## src/rtl/load_extend_controller.sv

```systemverilog
// Load sequencer between the memory stage and the data memory port.
// It accepts one load request at a time and issues a word-aligned read.
// The addressed byte or halfword lane is selected (little-endian) and
// zero- or sign-extended to 32 bits. Misaligned, illegal-size and
// timed-out accesses return an error with RespData forced to zero.
module load_extend_controller #(
  parameter int unsigned TIMEOUT_CYCLES = 255
) (
  input  logic        Clk,
  input  logic        Reset,
  input  logic        ReqValid,
  output logic        ReqReady,
  input  logic [31:0] ReqAddr,
  input  logic [1:0]  ReqSize,
  input  logic        ReqSigned,
  output logic        MemReq,
  output logic [31:0] MemAddr,
  input  logic        MemAck,
  input  logic [31:0] MemRData,
  output logic        RespValid,
  output logic [31:0] RespData,
  output logic        RespError,
  output logic        Busy
);

  typedef enum logic [1:0] {
    IDLE   = 2'd0,
    ACCESS = 2'd1,
    RESP   = 2'd2
  } state_t;

  // Counter value on the last cycle an ack is still accepted.
  localparam logic [15:0] TIMEOUT_LAST = 16'(TIMEOUT_CYCLES - 1);

  state_t      state_q, state_d;
  logic [1:0]  offset_q, offset_d;
  logic [1:0]  size_q, size_d;
  logic        signed_q, signed_d;
  logic [15:0] cnt_q, cnt_d;
  logic [31:0] mem_addr_q, mem_addr_d;
  logic [31:0] resp_data_q, resp_data_d;
  logic        resp_error_q, resp_error_d;

  logic        req_illegal;
  logic [7:0]  byte_lane;
  logic [15:0] half_lane;
  logic [31:0] lane_ext;

  // Size/alignment legality of the incoming request.
  always_comb begin
    req_illegal = 1'b0;
    case (ReqSize)
      2'b00:   req_illegal = 1'b0;
      2'b01:   req_illegal = ReqAddr[0];
      2'b10:   req_illegal = (ReqAddr[1:0] != 2'b00);
      default: req_illegal = 1'b1;
    endcase
  end

  // Little-endian lane select of the read word, then zero/sign extension.
  always_comb begin
    byte_lane = MemRData[{offset_q, 3'b000} +: 8];
    half_lane = offset_q[1] ? MemRData[31:16] : MemRData[15:0];
    case (size_q)
      2'b00:   lane_ext = {{24{signed_q & byte_lane[7]}}, byte_lane};
      2'b01:   lane_ext = {{16{signed_q & half_lane[15]}}, half_lane};
      default: lane_ext = MemRData;
    endcase
  end

  // Next-state and datapath update for the IDLE/ACCESS/RESP sequence.
  always_comb begin
    state_d      = state_q;
    offset_d     = offset_q;
    size_d       = size_q;
    signed_d     = signed_q;
    cnt_d        = cnt_q;
    mem_addr_d   = mem_addr_q;
    resp_data_d  = resp_data_q;
    resp_error_d = resp_error_q;
    case (state_q)
      IDLE: begin
        if (ReqValid) begin
          offset_d = ReqAddr[1:0];
          size_d   = ReqSize;
          signed_d = ReqSigned;
          if (req_illegal) begin
            state_d      = RESP;
            resp_error_d = 1'b1;
            resp_data_d  = '0;
          end else begin
            state_d    = ACCESS;
            mem_addr_d = {ReqAddr[31:2], 2'b00};
            cnt_d      = '0;
          end
        end
      end
      ACCESS: begin
        // An ack on the final allowed cycle takes priority over the timeout.
        if (MemAck) begin
          state_d      = RESP;
          resp_data_d  = lane_ext;
          resp_error_d = 1'b0;
        end else if (cnt_q == TIMEOUT_LAST) begin
          state_d      = RESP;
          resp_data_d  = '0;
          resp_error_d = 1'b1;
        end else begin
          cnt_d = cnt_q + 16'd1;
        end
      end
      RESP: begin
        state_d = IDLE;
      end
      default: begin
        state_d = IDLE;
      end
    endcase
  end

  // State and datapath registers with synchronous reset.
  always_ff @(posedge Clk) begin
    if (Reset) begin
      state_q      <= IDLE;
      offset_q     <= '0;
      size_q       <= '0;
      signed_q     <= 1'b0;
      cnt_q        <= '0;
      mem_addr_q   <= '0;
      resp_data_q  <= '0;
      resp_error_q <= 1'b0;
    end else begin
      state_q      <= state_d;
      offset_q     <= offset_d;
      size_q       <= size_d;
      signed_q     <= signed_d;
      cnt_q        <= cnt_d;
      mem_addr_q   <= mem_addr_d;
      resp_data_q  <= resp_data_d;
      resp_error_q <= resp_error_d;
    end
  end

  assign ReqReady  = (state_q == IDLE);
  assign Busy      = ~ReqReady;
  assign MemReq    = (state_q == ACCESS);
  assign MemAddr   = mem_addr_q;
  assign RespValid = (state_q == RESP);
  assign RespData  = resp_data_q;
  assign RespError = resp_error_q;

endmodule

```

## config.mk

```make
export PLATFORM = asap7
export DESIGN_NAME = load_extend_controller
export DESIGN_NICKNAME = d
export VERILOG_FILES = /design/src/rtl/load_extend_controller.sv
export SDC_FILE = /design/constraint.sdc
export NUM_CORES = 1
export LEC_CHECK = 0
export BUFFER_PORTS_ARGS = -buffer_cell BUFx3_ASAP7_75t_R
export CAP_MARGIN = 40
export CORE_ASPECT_RATIO = 0.9
export CORE_MARGIN = 3
export CORE_UTILIZATION = 40
export CORNER = BC
export DETAILED_ROUTE_END_ITERATION = 12
export GPL_ROUTABILITY_DRIVEN = 0
export HOLD_SLACK_MARGIN = 2.0
export MAX_ROUTING_LAYER = M5
export PLACE_DENSITY = 0.64
export RECOVER_POWER = 100
export SLEW_MARGIN = 10
export SYNTH_ARGS = -nofsm -noshare
export SYNTH_HDL_FRONTEND = slang
export SYNTH_SLANG_ARGS = --single-unit
```

## constraint.sdc

```tcl
# times in ps, capacitances in fF
create_clock -name Clk -period 300 [get_ports Clk]
set_clock_uncertainty 5 [all_clocks]
set_input_delay 30 -clock Clk [delete_from_list [all_inputs] [get_ports Clk]]
set_output_delay 30 -clock Clk [all_outputs]
set_load 2 [all_outputs]
```

==> results of run 1 <==
Yosys cell counts (5+ instances only):
library cell / n
OAI21x1: 32
INVx1: 91
OA211x2: 38
OR4x1: 6
OR3x1: 10
AO32x1: 28
AO22x1: 6
AND3x1: 13
AOI22x1: 9
OR2x2: 5
DFFHQNx1: 86
BUFx2: 31
NAND2x1: 42
AO21x1: 29
AND2x2: 14
NOR2x1: 5
metal layers:
metal / GRT usage (%) / vias up / wire length, um
M1: - / 2000 / -
M4: 2.94 / 93 / 168
M5: 1.87 / 0 / 95
M6: - / 0 / 0
M2: 12.8 / 2508 / 661
M3: 11.7 / 296 / 750
M7: - / - / 0
timing repair:
action,CTS,global route
setup buffers,0,0
hold endpoints to repair,69,1
hold buffers,71,1
state kept, by name (all words and copies together) (netlist names):
name	cells
MemAddr	30
RespData	32
RespError	1
cnt_q	16
offset_q	2
signed_q	1
size_q	2
state_q	2
layout make-up:
type | instances | area (sq um) | share of cell area, %
Clock inverter | 2 | 0.146 | 0.187
Tap cell | 82 | 2.39 | 3.07
Multi-Input combinational cell | 259 | 27.5 | 35.3
Timing Repair Buffer | 218 | 17.0 | 21.8
Sequential cell | 86 | 25.1 | 32.2
Inverter | 91 | 3.98 | 5.12
Clock buffer | 14 | 1.69 | 2.17
Tie cell | 2 | 0.0875 | 0.112
where the power goes:
| group | internal [mW] | switching (mW) | leakage [nW] | total (mW) |
|---|---|---|---|---|
| registers | 0.458 | 0.0171 | 14.1 | 0.476 |
| clock network | 0.140 | 0.147 | 1.46 | 0.287 |
| logic | 0.121 | 0.114 | 31.5 | 0.235 |
logic make-up (layout without fill, tap and decap cells):
logic type,after synthesis,in the layout,synth area share [%]
buf+inv,125,325,11.1
simple gates,103,103,15.9
compound gates,152,152,29.4
flops,86,86,42.4
xor+xnor,4,4,1.08
other cells,1,2,0.0740
worst min-delay path: cells and delay by family:
kind	cells	cell delay (ps)
AOI/OAI and AO/OA	1	21
buffers and inverters	2	22
stage by stage:
step	area, sq um	hold slack, ps
6_report	77.8	6.01
5_1_grt	77.8	2.28
4_1_cts	78.8	4.27
3_5_place_dp	71.8	30.1
3_3_place_gp	71.8	29.8
2_1_floorplan	59.2	21.4
worst paths after layout:
path,startpoint,end,slack [ps]
worst min-delay path,ReqSigned,signed_q,6
worst max register to register,offset_q[1],RespData[19],52
worst min register to register,RespData[10],RespData[10],30
worst max-delay path,offset_q[1],RespData[19],52
==> flow_metrics.env, run 1 <==
export IMPL_maxCapViolCount=0
export IMPL_design_core_area_sq_um=141
export IMPL_slew_violations=0
export IMPL_cts_sinks=86
export IMPL_cp_slowest_cell="DFFHQNx1"
export IMPL_syn_avg_cell_area_sq_um=0.126
export IMPL_h_tree_depth=3
export IMPL_slew_headroom_pct=59.6
export IMPL_clkLatencyLatePin_ps=49
export IMPL_vias=4897
export IMPL_grt_max_degree=42
export IMPL_cp_arrival_ps=290
export IMPL_final_core_util_pct=55.1
export IMPL_row_count=41
export IMPL_layout_commonest_cell="BUFx2"
export IMPL_hold_viol=0
export IMPL_nets=738
export IMPL_ctsResizeCount=0
export IMPL_path_cells="AND2x2 > AO21x1 > NAND3x1 > AO21x1 > BUFx2 > OAI21x1 > AO32x1"
export IMPL_synth_flop_cell="DFFHQNx1"
export IMPL_final_cell_mix="BUFx2 (147), INVx1 (91), DFFHQNx1 (86)"
export IMPL_syn_to_final_growth_pct=31.6
export IMPL_grt_pass1_vias=4643
export IMPL_rr_worst_depth=7
export IMPL_overflow=0
export IMPL_drc=0
export IMPL_diodes=0
export IMPL_dpl_hpwl_um=1280
export IMPL_synth_largest_area_cell="DFFHQNx1"
export IMPL_nFillCells=802
export IMPL_dr_pass1_iters=4
export IMPL_netlist_area_sq_um=59.1
export IMPL_total_power_mw=0.998
export IMPL_place_ws_ps=54.1
export IMPL_cts_buffers=9
export IMPL_ant_nets=0
export IMPL_critPathLaunchType="flip-flop"
export IMPL_max_freq_mhz=4030
export IMPL_synth_warnings=1
export IMPL_syn_inst=471
export IMPL_fin_cells=754
export IMPL_crit_family="compound AO/OA/AOI/OAI gates"
export IMPL_hold_depth=3
export IMPL_p_per_area_mw_per_mm2=12800
export IMPL_yosysSeqAreaShare_pct=42.4
export IMPL_chipWidth_um=18.8
export IMPL_viasPerCell=6.49
export IMPL_async_flop_share_pct=0
export IMPL_clock_path_buffers=2
export IMPL_finalWorstSetupSlack_ps=52.1
export IMPL_ys_types=31
export IMPL_worst_hold_path_type="in -> reg"
export IMPL_min_period_ps=248
export IMPL_start_util_pct=41.9
export IMPL_tightest_slew_ps=129
export IMPL_dp_cells=666
export IMPL_grt_first_pass_wirelength_um=2530
export IMPL_required_ps=342
export IMPL_worst_path_most_repeated_cell="AO21x1"
export IMPL_rsz0062_at_grt="no"
export IMPL_post_drt_wl_per_cell_um=2.22
export IMPL_die_area_sq_um=330
export IMPL_synth_area_leaders="DFFHQNx1 (42%), OA211x2 (7.5%), INVx1 (6.7%), OAI21x1 (6.3%), NAND2x1 (6.2%)"
export IMPL_critPathBufInv=1
export IMPL_p_leak_nw=47.0
export IMPL_drtIter0Drc=155
export IMPL_ys_ff_latch=86
export IMPL_path_max_fanout=16
export IMPL_fin_crit_sh_pct=82.6
export IMPL_setup_viol=0
export IMPL_layout_drive_gt1_share_pct=44.3
export IMPL_io_pins=140
export IMPL_tritoncts="built"
export IMPL_irDropWorstVdd_mv=4.61
export IMPL_max_stage_delay_ps=66
export IMPL_grt_use_total_pct=7.85
export IMPL_cp_end_kind="flip-flop"
export IMPL_die_y_um=17.5
export IMPL_netlist_area_leader_share_pct=42.4
export IMPL_critical_path_class="reg -> reg"
export IMPL_setup_tns_ps=0
export IMPL_path_clk_slew_ps=19
export IMPL_wl_um=1680
export IMPL_cts_root_buf="BUFx4"
export IMPL_status="finished clean"
export IMPL_portBuffers=137
export IMPL_crit_cells=7
No activity file was read; power rests on OpenSTA's default activity.
==> run 2: changes to the inputs <==
--- a/config.mk
+++ b/config.mk
@@ -15,7 +15,7 @@
 export GPL_ROUTABILITY_DRIVEN = 0
 export HOLD_SLACK_MARGIN = 2.0
 export MAX_ROUTING_LAYER = M5
-export PLACE_DENSITY = 0.64
+export PLACE_DENSITY = 0.67
 export RECOVER_POWER = 100
 export SLEW_MARGIN = 10
 export SYNTH_ARGS = -nofsm -noshare
==> constraint.sdc (replaced) <==
# times in ps, capacitances in fF
create_clock -name Clk -period 213 [get_ports Clk]
set_clock_uncertainty 5 [all_clocks]
set_input_delay 21.3 -clock Clk [delete_from_list [all_inputs] [get_ports Clk]]
set_output_delay 21.3 -clock Clk [all_outputs]
set_load 2 [all_outputs]
==> run 2 against run 1 <==
  * Register-to-register slack got worse by 47 ps
  * Combinational power increased by 58%
  * Utilization increased by 5.5 points
  * Global-route usage increased by 0.45 points
  * Critical path depth decreased by 1
  * Critical endpoint is now cnt_q[13]
==> flow_metrics.env, run 2 (same netlist as run 1, synthesis figures left out) <==
export IMPL_stdcell_area_sq_um=85.5
export IMPL_rsz0062_at_grt="no"
export IMPL_cp_slowest_cell="DFFHQNx1"
export IMPL_irDropWorstVdd_mv=6.64
export IMPL_nFillCells=767
export IMPL_wl_m3_um=786
export IMPL_p_seq_share_pct=43.7
export IMPL_fin_cells=841
export IMPL_portBuffers=137
export IMPL_slew_headroom_pct=63.2
export IMPL_cp_arrival_ps=245
export IMPL_max_freq_mhz=4800
export IMPL_endpoint="cnt_q[13]"
export IMPL_ctsResizeCount=0
export IMPL_tightest_slew_ps=118
export IMPL_nets=826
export IMPL_reg2reg_slack_ps=5
export IMPL_largest_reg_flops=32
export IMPL_vias=5352
export IMPL_p_leak_nw=54.7
export IMPL_path_cells="OR4x1 > OR4x1 > OR2x2 > OR4x1 > XOR2x2 > AND2x2"
export IMPL_final_cell_mix="BUFx2 (196), BUFx3 (108), INVx1 (90)"
export IMPL_cp_end_kind="flip-flop"
export IMPL_critical_path_class="reg -> reg"
export IMPL_h_tree_depth=3
export IMPL_swShare_pct=26.4
export IMPL_dr_pass1_iters=4
export IMPL_grt_use_total_pct=8.30
export IMPL_worst_hold_path_type="in -> reg"
export IMPL_rr_worst_depth=6
export IMPL_setup_viol=0
export IMPL_total_power_mw=1.53
export IMPL_viasPerCell=6.36
export IMPL_drc=0
export IMPL_layout_commonest_cell="BUFx2"
export IMPL_tritoncts="built"
export IMPL_path_max_fanout=4
export IMPL_hold_viol=0
export IMPL_pwr_share_clk_pct=32.0
export IMPL_internal_power_mw=1.12
export IMPL_dr_wl_m4_um=211
export IMPL_dpl_hpwl_um=1330
export IMPL_row_count=41
export IMPL_syn_to_final_growth_pct=44.6
export IMPL_required_ps=250
export IMPL_cts_buffers=9
export IMPL_start_util_pct=41.9
export IMPL_diodes=0
export IMPL_dp_cells=700
export IMPL_die_y_um=17.5
export IMPL_io_pins=140
export IMPL_p_per_area_mw_per_mm2=17900
export IMPL_drtIter0Drc=116
export IMPL_r2r_start="cnt_q[0]"
export IMPL_place_area_sq_um=75.1
export IMPL_cts_root_buf="BUFx4"
export IMPL_reg2reg_to="cnt_q[13]"
export IMPL_grt_first_pass_wirelength_um=2700
export IMPL_die_area_sq_um=330
export IMPL_maxCapViolCount=0
export IMPL_min_period_ps=208
export IMPL_chipWidth_um=18.8
export IMPL_slew_violations=0
export IMPL_crit_path_start="cnt_q[0]"
export IMPL_layout_drive_gt1_share_pct=51.1
export IMPL_pwr_share_comb_pct=24.3
export IMPL_overflow=0
export IMPL_wl_m2_um=683
export IMPL_ant_nets=0
export IMPL_worst_path_most_repeated_cell="OR4x1"
export IMPL_grt_max_degree=63
export IMPL_clock_path_buffers=2
export IMPL_post_drt_wl_per_cell_um=2.12
export IMPL_p_sw_mw=0.403
export IMPL_fin_crit_sh_pct=97.7
export IMPL_cts_sinks=86
export IMPL_wl_um=1780
export IMPL_clkLatencyLatePin_ps=49
export IMPL_max_stage_delay_ps=43
export IMPL_status="finished clean"
export IMPL_grt_pass1_vias=5041
export IMPL_critPathLaunchType="flip-flop"
export IMPL_design_core_area_sq_um=141
export IMPL_path_clk_slew_ps=20
run 2: area by class of cell:
cell class	instances	area [sq um]	area share [%]
Tap cell	82	2.39	2.80
Multi-Input combinational cell	259	27.6	32.3
Timing Repair Buffer	306	24.0	28.1
Tie cell	2	0.0875	0.102
Clock buffer	15	2.29	2.68
Sequential cell	86	25.1	29.3
Inverter	91	3.99	4.67
run 2: power groups by stage:
stage / clock network, mW / registers (mW) / logic, mW
3_3_place_gp: 0 / 0.691 / 0.326
5_1_grt: 0.511 / 0.669 / 0.389
3_5_place_dp: 0 / 0.691 / 0.327
2_1_floorplan: 0 / 0.688 / 0.217
6_report: 0.488 / 0.668 / 0.371
4_1_cts: 0.496 / 0.668 / 0.379
run 2: worst min-delay path by stage:
stage,from,to,slack [ps],depth (start not counted)
after floorplan,Reset,state_q[1],13,1
after global placement,Reset,state_q[1],28,2
after detailed placement,Reset,RespError,29,2
after CTS,MemRData[6],RespData[6],2,4
after global routing,MemRData[2],RespData[2],2,4
final,MemRData[2],RespData[2],4,4
run 2: per-stage QoR:
step	TNS, ps	worst slack (ps)	util, %	hold slack, ps
CTS	0	0.219	61.0	2.02
finish	0	4.88	60.6	3.74
global route	0	0.593	60.6	2.33
global placement	-5.72	-5.72	53.2	28.3
floorplan	-36.9	-18.1	-	12.7
detailed placement	-6.82	-6.71	53.2	29.2
run 2: worst max-delay path, delay by kind of cell, from the launching register on:
family,cells,cell delay [ps]
simple gates,5,124
xor+xnor,1,29
flops,1,43
run 2: layer usage:
metal	up-vias	track usage, %	part of all wire [%]
M7	-	-	0
M1	2175	-	-
M2	2751	13.5	38
M6	0	-	0
M4	89	3.56	12
M3	337	11.9	44
M5	0	2.21	5.6
run 2: timing repair:
action / CTS / global route
setup buffers: 1 / 0
endpoints found under the hold margin: 69 / 7
pin swaps: 0 / 2
hold buffers: 118 / 7
setup endpoints to repair: 1 / 2
==> run 3: changes to the inputs <==
==> constraint.sdc (replaced) <==
# times in ps, capacitances in fF
create_clock -name Clk -period 213 [get_ports Clk]
set_clock_uncertainty 5 [all_clocks]
set_input_delay 21.3 -clock Clk [delete_from_list [all_inputs] [get_ports Clk]]
set_output_delay 21.3 -clock Clk [all_outputs]
set_load 5 [all_outputs]
==> run 3 against run 2 <==
  * Power rose by 1.4%
  * Setup slack got worse by 4.0 ps
  * Global-route usage fell by 0.14 points
  * Sequential cell count did not move
  * Cell count fell by 1.2%
  * Critical endpoint unchanged
  * Largest cell class unchanged
==> flow_metrics.env, run 3 (same netlist as run 1, synthesis figures left out) <==
export IMPL_tritoncts="built"
export IMPL_grt_first_pass_wirelength_um=2650
export IMPL_dpl_hpwl_um=1330
export IMPL_crit_path_start="cnt_q[0]"
export IMPL_design_core_area_sq_um=141
export IMPL_required_ps=250
export IMPL_diodes=0
export IMPL_drtIter0Drc=110
export IMPL_layout_commonest_cell="BUFx2"
export IMPL_syn_to_final_growth_pct=43.3
export IMPL_portBuffers=137
export IMPL_dr_pass1_iters=4
export IMPL_grt_pass1_vias=4982
export IMPL_total_power_mw=1.55
export IMPL_vias=5270
export IMPL_worst_hold_path_type="in -> reg"
export IMPL_slew_violations=0
export IMPL_critPathLaunchType="flip-flop"
export IMPL_chipWidth_um=18.8
export IMPL_hp_start="MemRData[11]"
export IMPL_max_freq_mhz=4720
export IMPL_cts_root_buf="BUFx4"
export IMPL_die_y_um=17.5
export IMPL_wl_um=1760
export IMPL_setup_viol=0
export IMPL_tightest_slew_ps=97.3
export IMPL_grt_max_degree=63
export IMPL_path_max_fanout=4
export IMPL_place_ws_ps=-7.25
export IMPL_post_drt_wl_per_cell_um=2.11
export IMPL_maxCapViolCount=0
export IMPL_min_period_ps=212
export IMPL_fin_crit_sh_pct=99.6
export IMPL_finalWorstSetupSlack_ps=0.914
export IMPL_slew_headroom_pct=69.6
export IMPL_overflow=0
export IMPL_irDropWorstVdd_mv=7.11
export IMPL_ctsResizeCount=0
export IMPL_clock_path_buffers=2
export IMPL_viasPerCell=6.34
export IMPL_die_area_sq_um=330
export IMPL_p_leak_nw=53.8
export IMPL_largest_reg_flops=32
export IMPL_rsz0062_at_grt="yes"
export IMPL_cts_buffers=9
export IMPL_final_cell_mix="BUFx2 (193), BUFx3 (101), INVx1 (88)"
export IMPL_r2r_start="cnt_q[0]"
export IMPL_row_count=41
export IMPL_hold_viol=0
export IMPL_status="finished clean"
export IMPL_wl_m3_um=791
export IMPL_io_pins=140
export IMPL_p_per_area_mw_per_mm2=18300
export IMPL_critical_path_class="reg -> reg"
export IMPL_path_clk_slew_ps=19
export IMPL_ant_nets=0
export IMPL_start_util_pct=41.9
export IMPL_cts_sinks=86
export IMPL_drc=0
export IMPL_cts_setup_buffers=0
export IMPL_grt_use_total_pct=8.16
export IMPL_h_tree_depth=3
export IMPL_nets=815
export IMPL_clkLatencyLatePin_ps=49
export IMPL_cp_arrival_ps=249
export IMPL_cp_end_kind="flip-flop"
export IMPL_wl_m2_um=646
export IMPL_layout_drive_gt1_share_pct=50.7
export IMPL_dr_wl_m4_um=195
## run 3: cell type report
cell class                 count  area, sq um
fill                         787         56.3
multi-input combinational    259         27.6
sequential                    86         25.1
timing repair buffer         295         23.2
inverter                      91         4.02
tap                           82         2.39
clock buffer                  16         2.32
tie                            2       0.0875
## run 3: what timing repair did
action | in CTS | in global routing
endpoints found under the setup margin | 2 | 2
pin swaps | 3 | 0
hold endpoints to repair | 69 | 5
hold buffers | 115 | 5
cloned | 0 | 0
## run 3: critical path, cell delays in order (launching register included)
cell,delay (ps)
DFFHQNx1,47
OR4x1,31
OR4x1,30
OR2x2,19
OR4x1,32
XOR2x2,27
AND2x2,14
## run 3: worst paths after layout
kind / endpoint / depth (start not counted) / slack [ps]
setup / recovery: cnt_q[13] / 6 / 0.9
hold / removal: RespData[11] / 5 / 3
setup reg to reg: cnt_q[13] / 6 / 0.9
hold reg to reg: RespData[10] / 1 / 30
## run 3: report_power, final
part	switching (mW)	internal (mW)	total (mW)
clock network	0.207	0.281	0.488
registers	0.0227	0.646	0.668
logic	0.198	0.195	0.392
## run 3: per-stage QoR
| step | cells | TNS, ps | hold slack, ps | utilization, % | area (sq um) |
|---|---|---|---|---|---|
| 5_1_grt | 831 | -14.2 | 2.22 | 60.1 | 84.7 |
| 4_1_cts | 826 | 0 | 2.06 | 60.6 | 85.5 |
| 2_1_floorplan | 472 | -37.0 | 12.7 | - | 59.5 |
| 3_3_place_gp | 695 | -6.12 | 28.5 | 53.0 | 74.8 |
| 6_report | 831 | 0 | 3.50 | 60.1 | 84.7 |
| 3_5_place_dp | 695 | -9.29 | 28.5 | 53.0 | 74.8 |
## run 3: metal layers
| metal | share of wire (%) | GRT usage, % |
|---|---|---|
| M2 | 37 | 12.8 |
| M3 | 45 | 12.1 |
| M5 | 6.9 | 2.40 |
| M4 | 11 | 3.34 |
| M6 | 0 | - |
| M7 | 0 | - |
